$ cat src/rtl/program_loader.sv
// Byte-stream program loader: LEN, then HI/LO byte pairs written as 16-bit words.
// Optional trailer checksum enabled by defining PROGRAM_LOADER_CHECKSUM_EN.
module program_loader #(
  parameter int ADDR_W = 8
) (
  input  logic              clk,
  input  logic              reset,
  input  logic              start,
  input  logic [7:0]        in_data,
  input  logic              in_valid,
  output logic              in_ready,
  output logic              mem_we,
  output logic [ADDR_W-1:0] mem_addr,
  output logic [15:0]       mem_wdata,
  output logic              busy,
  output logic              done,
  output logic              error,
  output logic              cpu_run
);

  // Count must hold the full depth (N=0 means 2^ADDR_W) and any raw count byte.
  localparam int CNT_W = (ADDR_W >= 8) ? ADDR_W + 1 : 9;
  localparam logic [CNT_W-1:0] DEPTH = CNT_W'(1) << ADDR_W;

  typedef enum logic [2:0] {
    S_IDLE, S_LEN, S_HI, S_LO, S_WRITE, S_CSUM, S_DONE
  } state_t;

  state_t           state, state_n;
  logic [CNT_W-1:0] word_total, word_cnt, len_ext, len_val;
  logic [7:0]       hi_byte;
  logic             accept, start_load, last_word;

  assign accept     = in_valid & in_ready;
  assign start_load = start & ((state == S_IDLE) | (state == S_DONE));
  assign last_word  = ((word_cnt + CNT_W'(1)) == word_total);

  always_comb begin
    len_ext = CNT_W'(in_data);
    if (in_data == 8'd0 || len_ext > DEPTH)
      len_val = DEPTH;
    else
      len_val = len_ext;
  end

  always_comb begin
    state_n  = state;
    in_ready = 1'b0;
    mem_we   = 1'b0;
    busy     = 1'b1;
    done     = 1'b0;
    case (state)
      S_IDLE: begin
        busy = 1'b0;
        if (start) state_n = S_LEN;
      end
      S_LEN: begin
        in_ready = 1'b1;
        if (in_valid) state_n = S_HI;
      end
      S_HI: begin
        in_ready = 1'b1;
        if (in_valid) state_n = S_LO;
      end
      S_LO: begin
        in_ready = 1'b1;
        if (in_valid) state_n = S_WRITE;
      end
      S_WRITE: begin
        mem_we = 1'b1;
        if (last_word) begin
`ifdef PROGRAM_LOADER_CHECKSUM_EN
          state_n = S_CSUM;
`else
          state_n = S_DONE;
`endif
        end else begin
          state_n = S_HI;
        end
      end
`ifdef PROGRAM_LOADER_CHECKSUM_EN
      S_CSUM: begin
        in_ready = 1'b1;
        if (in_valid) state_n = S_DONE;
      end
`endif
      S_DONE: begin
        busy = 1'b0;
        done = 1'b1;
        if (start) state_n = S_LEN;
      end
      default: begin
        busy    = 1'b0;
        state_n = S_IDLE;
      end
    endcase
    cpu_run = done & ~error;
  end

  always_ff @(posedge clk or negedge reset) begin
    if (!reset) begin
      state      <= S_IDLE;
      word_total <= '0;
      word_cnt   <= '0;
      hi_byte    <= '0;
      mem_addr   <= '0;
      mem_wdata  <= '0;
    end else begin
      state <= state_n;
      if (start_load) begin
        mem_addr <= '0;
        word_cnt <= '0;
      end
      if (accept && state == S_LEN) word_total <= len_val;
      if (accept && state == S_HI)  hi_byte    <= in_data;
      // Word register only updates on the LO byte so mem_wdata is stable outside WRITE.
      if (accept && state == S_LO)  mem_wdata  <= {hi_byte, in_data};
      if (state == S_WRITE) begin
        mem_addr <= mem_addr + ADDR_W'(1);
        word_cnt <= word_cnt + CNT_W'(1);
      end
    end
  end

`ifdef PROGRAM_LOADER_CHECKSUM_EN
  logic [7:0] csum;
  logic       err_q;

  always_ff @(posedge clk or negedge reset) begin
    if (!reset) begin
      csum  <= '0;
      err_q <= 1'b0;
    end else if (start_load) begin
      csum  <= '0;
      err_q <= 1'b0;
    end else if (accept) begin
      if (state == S_CSUM) begin
        if (in_data != csum) err_q <= 1'b1;
      end else begin
        csum <= csum ^ in_data;
      end
    end
  end

  assign error = err_q;
`else
  assign error = 1'b0;
`endif

endmodule

$ cat config.mk
export PLATFORM = ihp-sg13g2
export DESIGN_NAME = program_loader
export DESIGN_NICKNAME = d
export VERILOG_FILES = /design/src/rtl/program_loader.sv
export SDC_FILE = /design/constraint.sdc
export NUM_CORES = 1
export LEC_CHECK = 0
export ABC_AREA = 1
export CAP_MARGIN = 0
export CORE_MARGIN = 22
export CORE_UTILIZATION = 35
export DETAILED_ROUTE_END_ITERATION = 10
export DONT_BUFFER_PORTS = 1
export GPL_TIMING_DRIVEN = 0
export SETUP_SLACK_MARGIN = 0.2
export SLEW_MARGIN = 20
export SYNTH_ARGS = -nofsm -noshare
export SYNTH_HDL_FRONTEND = slang
export SYNTH_SLANG_ARGS = --single-unit
$ cat constraint.sdc
create_clock -name clk -period 1.4 [get_ports clk]
set_clock_uncertainty 0.05 [all_clocks]
set_input_delay 0.14 -clock clk [delete_from_list [all_inputs] [get_ports clk]]
set_output_delay 0.14 -clock clk [all_outputs]
set_load 0.02 [all_outputs]
### Yosys cells after proc, flatten, opt, wreduce, memory -nomap -nowiden

Index checks and enable logic that the tools add are counted.

| storage, ports and cells | value |
|---|---|
| flip-flop bits (word level) | 53 |
| input bits | 12 |
| output and inout bits | 30 |
| logic and storage cells | 46 |

| cells by class | value |
|---|---|
| $add $sub $neg | 2 |
| equality and inequality tests | 10 |
| mux-type cells | 15 |
| bitwise operators | 3 |
| reductions and logical operators | 10 |

Operators by type and width:

| kind | number |
|---|---|
| $mux W9 | 3 |
| $mux W8 | 2 |
| $mux W3 | 5 |
| $pmux W3 S5 | 1 |
| $add A9 B1 Y9 const B | 1 |
| $eq A9 B9 Y1 | 1 |
| $add A8 B1 Y8 const B | 1 |
| $logic_not A8 Y1 | 1 |
| $eq A3 B2 Y1 const B | 2 |
| $eq A3 B3 Y1 const B | 2 |
| $ne A2 B2 Y1 const B | 3 |
| $mux W1 | 4 |
| $reduce_and A4 Y1 | 1 |
| $reduce_or A4 Y1 | 1 |
| $eq A3 B1 Y1 const B | 1 |
| $logic_and A1 B1 Y1 | 3 |
| $logic_not A3 Y1 | 1 |
| $reduce_or A3 Y1 | 1 |
| $and A1 B1 Y1 | 2 |
| $ne A2 B1 Y1 const B | 1 |
| $reduce_bool A2 Y1 | 1 |
| $reduce_or A2 Y1 | 1 |
| $or A1 B1 Y1 | 1 |

### Depth between registers and ports, before layout

Gate-level depths: netlist (run 1).

| logic depth | value |
|---|---|
| word-level depth | 5 |
| depth in mapped cells | 13 |

### Worst setup path after synthesis (run 1)

OpenSTA, ideal clock, no wires.

| path | value |
|---|---|
| kind | reg-to-reg |
| start point | register mem_addr[0] |
| end point | register mem_addr[7] |
| setup time | 0.125 ns |
| arrival time | 0.982 ns |
| data required time | 1.225 ns |
| path slack | 0.243 ns |
| cell stages (with the launch flop) | 11 |
| period minus slack after synthesis | 1.157 ns |
| cell sequence | dfrbpq_1 nand2_1 nor2_1 inv_1 nor2_1 inv_1 nor2_1 and3_1 nand2_1 nand3_1 o21ai_1 |

| on the way | value |
|---|---|
| cells in the longest elaborated chain, start to end | 2 |

RTL lines:

| item | line | text |
|---|---|---|
| from (decl) | 13 | `output logic [ADDR_W-1:0] mem_addr,` |
| from (signal assigned) | 119 | `mem_addr <= mem_addr + ADDR_W'(1);` |
| $add A8 B1 Y8 | 119 |  |
| $mux W8 | 118 | `if (state == S_WRITE) begin` |

Every way passes these cells.
A chain may end at the register's enable or synchronous reset.

### Worst setup path after layout (run 1)

| path | value |
|---|---|
| start point | register word_cnt[0] |
| end point | register state[2] |

| on the way | value |
|---|---|
| cells in the longest elaborated chain, start to end | 4 |

RTL lines:

| item | line | text |
|---|---|---|
| from (decl) | 30 | `logic [CNT_W-1:0] word_total, word_cnt, len_ext, len_val;` |
| from (signal assigned) | 120 | `word_cnt <= word_cnt + CNT_W'(1);` |
| $add A9 B1 Y9 | 36 | `assign last_word = ((word_cnt + CNT_W'(1)) == word_total);` |
| $eq A9 B9 Y1 | 36 |  |
| $mux W3 | 71 | `if (last_word) begin` |
| $pmux W3 S5 | 52 | `case (state)` |
| to (signal assigned) | 109 | `state <= state_n;` |
| to (decl) | 29 | `state_t state, state_n;` |

Every way passes these cells.

==> flow_metrics.env, run 1 <==
export IMPL_antenna_left=0
export IMPL_synth_ff_type="dfrbpq_1"
export IMPL_synth_warnings=1
export IMPL_cts_tree="done"
export IMPL_p_clk_share_pct=11.2
export IMPL_cts_max_level=3
export IMPL_status="finished, violations left"
export IMPL_hold_class="in -> reg"
export IMPL_required_ns=1.46
export IMPL_crit_start="word_cnt[0]"
export IMPL_synth_top_area_share_pct=57.7
export IMPL_syn_cell_area_um2=4500
export IMPL_worstMarginPinSlew_ns=0.275
export IMPL_tapCellCount=0
export IMPL_multi_input_area_um2=1730
export IMPL_worst_r2r_cell_count=12
export IMPL_path_clk_slew_ns=0.05
export IMPL_yosys_area_top_type="dfrbpq_1"
export IMPL_avgViaCountPerCell=6.04
export IMPL_n_fill_cell=766
export IMPL_initial_utilization_pct=36.3
export IMPL_power_mw=5.03
export IMPL_diodes=0
export IMPL_maxCapViolCount=0
export IMPL_ys_seq_elements=53
export IMPL_syn_nets=289
export IMPL_die_area_um2=24800
export IMPL_hold_viol=0
export IMPL_die_w_um=157
export IMPL_p_int_mw=3.62
export IMPL_rrSetupSlack_ns=0.11
export IMPL_post_route_drc_count=0
export IMPL_end_kind="flip-flop"
export IMPL_grt_pass1_vias=1957
export IMPL_numPortBuffers=0
export IMPL_grt_pass1_wl_um=12700
export IMPL_avgSynthCellArea_um2=16.3
export IMPL_synth_comb_area_leader="simple AND/OR/NAND/NOR gates"
export IMPL_r2r_end="state[2]"
export IMPL_clk_latency_ns=0.24
export IMPL_regArea_um2=2610
export IMPL_fin_area_um2=5320
export IMPL_grt_total_usage_pct=4.75
export IMPL_num_rows=29
export IMPL_drtIter0Drc=87
export IMPL_sw_frac_of_total_pct=28.0
export IMPL_cts_max_path_buffers=2
export IMPL_synth_compound_area_share_pct=10.7
export IMPL_synthXorXnorAreaFrac_pct=1.93
export IMPL_failed_checks="max-fanout violations"
export IMPL_ir_drop_uv=7350
export IMPL_cts_buffers=9
export IMPL_finalWirelength_um=8770
export IMPL_clock_root_buffer="buf_4"
export IMPL_period_needed_ns=1.29
export IMPL_synth_commonest_cells="59 x nand2_1, 53 x dfrbpq_1, 39 x o21ai_1"
export IMPL_gp_congestion=0.500
export IMPL_coreArea_um2=12400
export IMPL_synth_most_common_cell="nand2_1"
export IMPL_die_h_um=157
export IMPL_slew_violations=0
export IMPL_drive_gt1_share_pct=19.9
export IMPL_p_seq_share_pct=62.7
export IMPL_yosysUniqueCellTypes=25
export IMPL_crit_path_end="state[2]"
export IMPL_netlist_instances=277
export IMPL_wl_per_cell_um=26.1
export IMPL_r2r_start="word_cnt[0]"
export IMPL_overflow=0
export IMPL_pwr_density_cell_nw_per_um2=946
export IMPL_vias=2029
export IMPL_p_sw_mw=1.41
export IMPL_io_pins=42
export IMPL_p_comb_share_pct=26.1
export IMPL_grt_max_degree=54
export IMPL_crit_fanout=5
export IMPL_worstSetupPathType="reg -> reg"
export IMPL_placed_area_um2=4550
export IMPL_rsz0062_at_grt="true"
export IMPL_fin_crit_sh_pct=91.9
export IMPL_area_growth_pct=18.2
export IMPL_synth_simple_area_share_pct=20.6
export IMPL_synth_area_leaders="dfrbpq_1 58%, nand2_1 9.5%, o21ai_1 7.9%"
export IMPL_crit_arrival_ns=1.35
export IMPL_synth_mux_area_share_pct=3.22
export IMPL_slew_headroom_pct=89.0
export IMPL_critPathLaunchType="flip-flop"
export IMPL_dr_pass1_iters=4
export IMPL_drv_fanout=1
export IMPL_seq_area_frac_synth_pct=57.7
export IMPL_cts_sinks=53
export IMPL_fmax_mhz=777
export IMPL_dp_hpwl_um=5860
export IMPL_nets=347
export IMPL_leakage_nw=470
export IMPL_antenna_found_initial=0
export IMPL_setup_viol_count_final=0
## per-layer routing
metal / up-vias / routed length [um] / GRT usage, %
Metal5: - / 0 / 0
Metal4: 0 / 181 / 0
Metal3: 38 / 3960 / 7.77
Metal2: 931 / 4630 / 11.7
Metal1: 1060 / - / -
## worst max-delay path, cell delays in order, from the launching register on
cell and delay, ns:
dfrbpq_2 0.19, buf_8 0.08, buf_1 0.09, xnor2_1 0.13, nand2_1 0.05, nand3_1 0.10, nor2_2 0.08, nand2_2 0.07
nor2_2 0.05, nand2_1 0.07, nor2_2 0.05, nand3_1 0.08, a21oi_1 0.07
## stage by stage
step / setup TNS (ns) / hold WS, ns / util, % / setup WS (ns) / cells
after floorplan: 0 / 0.187 / - / 0.243 / 277
after global placement: 0 / 0.194 / 36.3 / 0.0297 / 277
after detailed placement: -1.06 / 0.196 / 36.7 / -0.138 / 284
after CTS: 0 / -0.0370 / 39.8 / 0.122 / 311
after global routing: 0 / 0.00149 / 42.8 / 0.00843 / 336
final: 0 / 0.0158 / 42.8 / 0.113 / 336
## cells by family after synthesis
family | count (synthesis)
multiplexers | 8
XOR/XNOR | 6
buffers and inverters | 41
AO/OA/AOI/OAI | 53
AND/OR/NAND/NOR | 115
flip-flops | 53
other | 1
## registers in the layout (all words and copies together), names as in the netlist
name / cells
mem_wdata: 16
word_cnt: 9
word_total: 9
hi_byte: 8
mem_addr: 8
state: 3
## how the worst min path moves through the flow
| stage | to | slack (ns) | start | cells after the start |
|---|---|---|---|---|
| 6_report | word_total[6] | 0.02 | in_data[6] | 2 |
| 5_1_grt | word_total[8] | 0.001 | in_data[5] | 3 |
| 4_1_cts | hi_byte[6] | -0.04 | reset | 0 |
| 3_5_place_dp | word_total[4] | 0.20 | in_data[4] | 2 |
| 3_3_place_gp | word_total[1] | 0.19 | in_data[1] | 2 |
| 2_1_floorplan | hi_byte[0] | 0.19 | reset | 0 |
## final cells by class
class                   instances  share of cell area [%]
plain buffers                   9                    1.98
clock buffers                   9                    2.46
clock inverters                 3                   0.307
inverters                      32                    3.65
multi-input cells             182                    32.5
flip-flops and latches         53                    49.1
tie cells                       1                   0.136
repair buffers                 47                    9.86
## power by group through the flow
stage / clock (mW) / combinational [mW] / sequential [mW]
after floorplan: 0 / 0.743 / 3.08
after global placement: 0 / 0.891 / 3.16
after detailed placement: 0 / 0.964 / 3.17
after CTS: 0.588 / 1.04 / 3.16
after global routing: 0.632 / 1.45 / 3.20
final: 0.564 / 1.31 / 3.15
## timing repair
action | in CTS | in global routing
setup endpoints to repair | 43 | 36
resized for setup | 26 | 32
pin swaps | 6 | 13
hold buffers | 6 | 2
endpoints found under the hold margin | 68 | 54
setup buffers | 9 | 23
## cell usage in the layout, fill, tap and decap left out, drive strengths merged, types with 7 or more instances in the layout
cell type    Yosys  routed
nand2           62      62
dfrbpq          53      53
inv             32      35
buf              9      58
dlygate4sd3      0       7
o21ai           39      39
nor2            22      22
nand3           18      18
mux2             8       8
a21oi           13      13
Note: power is estimated with default switching activity, not from simulation.
==> run 2: changes to the inputs <==
--- a/config.mk
+++ b/config.mk
@@ -5,9 +5,7 @@
 export SDC_FILE = /design/constraint.sdc
 export NUM_CORES = 1
 export LEC_CHECK = 0
-export ABC_AREA = 1
 export CAP_MARGIN = 0
-export CORE_MARGIN = 22
 export CORE_UTILIZATION = 35
 export DETAILED_ROUTE_END_ITERATION = 10
 export DONT_BUFFER_PORTS = 1
==> run 2 against run 1 <==
Against the previous run:
- the run still ends with max-fanout violations unresolved
- setup slack better by 0.0031 ns
- wire length is 1.7% lower
- worst hold slack better by 0.00094 ns
- maximum frequency is 0.24% higher
- critical endpoint unchanged
- largest power group unchanged
==> flow_metrics.env, run 2 <==
export IMPL_failed_checks="max-fanout violations"
export IMPL_num_rows=30
export IMPL_p_clk_share_pct=9.8
export IMPL_grt_pass1_wl_um=12800
export IMPL_antenna_left=0
export IMPL_tapCellCount=0
export IMPL_hold_viol=0
export IMPL_synth_warnings=1
export IMPL_wl_per_cell_um=28.6
export IMPL_final_cells=302
export IMPL_io_pins=42
export IMPL_synthXorXnorAreaFrac_pct=2.78
export IMPL_yosys_area_top_type="dfrbpq_1"
export IMPL_end_kind="flip-flop"
export IMPL_initial_utilization_pct=35.9
export IMPL_synth_simple_area_share_pct=13.3
export IMPL_ir_drop_uv=14400
export IMPL_grt_max_degree=54
export IMPL_avgViaCountPerCell=6.36
export IMPL_worstMarginPinSlew_ns=0.319
export IMPL_fin_area_um2=5850
export IMPL_area_growth_pct=24.7
export IMPL_seq_area_frac_synth_pct=55.3
export IMPL_mostFrequentLayoutCells="47 x dfrbpq_1, 34 x mux2_1, 27 x o21ai_1"
export IMPL_cts_sinks=53
export IMPL_p_seq_share_pct=58.8
export IMPL_avgSynthCellArea_um2=19.5
export IMPL_sw_frac_of_total_pct=25.6
export IMPL_synth_compound_area_share_pct=10.1
export IMPL_power_mw=5.72
export IMPL_syn_nets=253
export IMPL_worstSetupPathType="reg -> reg"
export IMPL_die_area_um2=22700
export IMPL_gp_congestion=0.500
export IMPL_grt_total_usage_pct=5.05
export IMPL_crit_fanout=3
export IMPL_cts_max_level=3
export IMPL_p_sw_mw=1.47
export IMPL_vias=1920
export IMPL_synth_ff_type="dfrbpq_1"
export IMPL_layout_commonest_cell="dfrbpq_1"
export IMPL_clk_latency_ns=0.23
export IMPL_synth_commonest_cells="53 x dfrbpq_1, 34 x mux2_1, 27 x o21ai_1"
export IMPL_nets=313
export IMPL_netlist_instances=241
export IMPL_drtIter0Drc=115
export IMPL_largest_reg_flops=16
export IMPL_hold_class="in -> reg"
export IMPL_maxCapViolCount=0
export IMPL_placed_area_um2=4770
export IMPL_post_route_drc_count=0
export IMPL_fmax_mhz=779
export IMPL_die_w_um=151
export IMPL_pwr_density_cell_nw_per_um2=977
export IMPL_status="finished, violations left"
export IMPL_synth_most_common_cell="dfrbpq_1"
export IMPL_grt_pass1_vias=1866
export IMPL_fin_crit_sh_pct=91.7
export IMPL_post_place_cells=251
export IMPL_synth_comb_area_leader="simple AND/OR/NAND/NOR gates"
export IMPL_slew_violations=0
export IMPL_syn_cell_area_um2=4700
export IMPL_setup_viol_count_final=0
export IMPL_crit_arrival_ns=1.35
export IMPL_p_int_mw=4.25
export IMPL_synth_mux_area_share_pct=13.1
export IMPL_antenna_found_initial=0
export IMPL_coreArea_um2=13100
export IMPL_ys_seq_elements=53
export IMPL_synth_top_area_share_pct=55.3
export IMPL_dp_hpwl_um=5560
export IMPL_dr_pass1_iters=4
export IMPL_cts_tree="done"
export IMPL_diodes=0
export IMPL_overflow=0
export IMPL_reg_top3="mem_wdata: 16 flops, word_cnt: 9 flops, word_total: 9 flops"
export IMPL_final_core_util_pct=44.8
export IMPL_top_register="mem_wdata"
export IMPL_drive_gt1_share_pct=21.5
export IMPL_rsz0062_at_grt="true"
export IMPL_critPathLaunchType="flip-flop"
export IMPL_period_needed_ns=1.28
export IMPL_finalWirelength_um=8620
export IMPL_leakage_nw=501
export IMPL_clock_root_buffer="buf_4"
export IMPL_cts_max_path_buffers=2
export IMPL_numPortBuffers=0
export IMPL_drv_fanout=2
export IMPL_required_ns=1.47
export IMPL_cts_buffers=9
export IMPL_setup_tns_ns=0
export IMPL_slew_headroom_pct=87.3
export IMPL_p_comb_share_pct=31.4
export IMPL_yosysUniqueCellTypes=28
export IMPL_die_h_um=151
export IMPL_path_clk_slew_ns=0.05
export IMPL_synth_area_leaders="dfrbpq_1 55%, mux2_1 13%, o21ai_1 5.2%"
run 2: cell types whose count changed after synthesis, sizes merged, moves of 6 or more:
cell   delta
nor2      -7
nand2    -51
and2      +6
o21ai    -12
buf       +6
mux2     +26
inv      -21
run 2: per-layer routing:
metal / vias to the layer above / wire length (um) / GRT usage, %
Metal1: 1011 / - / -
Metal2: 854 / 4600 / 12.6
Metal3: 53 / 3710 / 8.06
Metal4: 2 / 284 / 0
Metal5: - / 24 / 0
run 2: per-stage QoR:
| step | setup slack, ns | hold WS, ns |
|---|---|---|
| 6_report | 0.116 | 0.0167 |
| 5_1_grt | 0.0581 | 0.00720 |
| 4_1_cts | 0.0772 | -0.0423 |
| 3_5_place_dp | -0.195 | 0.193 |
| 3_3_place_gp | -0.0210 | 0.190 |
| 2_1_floorplan | 0.222 | 0.186 |
run 2: kinds of logic (layout without fill, tap and decap cells):
group	count (synthesis)	in the layout
buffers and inverters	26	87
DFF	53	53
other	1	1
muxes	34	34
AOI/OAI and AO/OA	50	50
xor gates and xnor gates	9	9
and+or+nand+nor	68	68
run 2: critical path, stage by stage, from the launching register on:
cell      delay, ns
dfrbpq_2       0.20
buf_8          0.07
buf_16         0.06
and3_1         0.12
buf_8          0.08
nand4_1        0.15
mux2_1         0.18
nor4_2         0.13
a21o_1         0.14
run 2: area by class of cell:
class,instances,area (um2)
Buffer,15,336
Clock buffer,9,131
Clock inverter,3,16.3
Fill cell,736,7210
Inverter,11,65.3
Multi-Input combinational cell,161,1920
Sequential cell,53,2610
Tie cell,1,7.26
Timing Repair Buffer,49,771
run 2: timing repair:
action	CTS	global route
endpoints found under the hold margin	79	44
resized for setup	41	36
hold buffers	10	2
pin swaps	9	15
cloned	0	0
setup buffers	16	11
endpoints found under the setup margin	54	31
run 2: power by group through the flow:
stage,logic (mW),registers (mW),clock network (mW)
floorplan,0.966,3.26,0
global placement,1.08,3.37,0
detailed placement,1.17,3.37,0
CTS,1.45,3.37,0.575
global route,1.93,3.44,0.626
finish,1.80,3.36,0.559
run 2: path summary, 6_finish.rpt:
check                                   start             to  slack (ns)  cells after the start
worst max-delay path              word_cnt[0]       state[2]        0.12                      8
worst min-delay path               in_data[0]  word_total[8]        0.02                      3
worst max register to register    word_cnt[0]       state[2]        0.12                      8
worst min register to register  word_total[8]  word_total[8]        0.26                      2
max in group asynchronous               reset    word_cnt[7]        0.66                      1
min in group asynchronous               reset     hi_byte[0]        0.08                      1
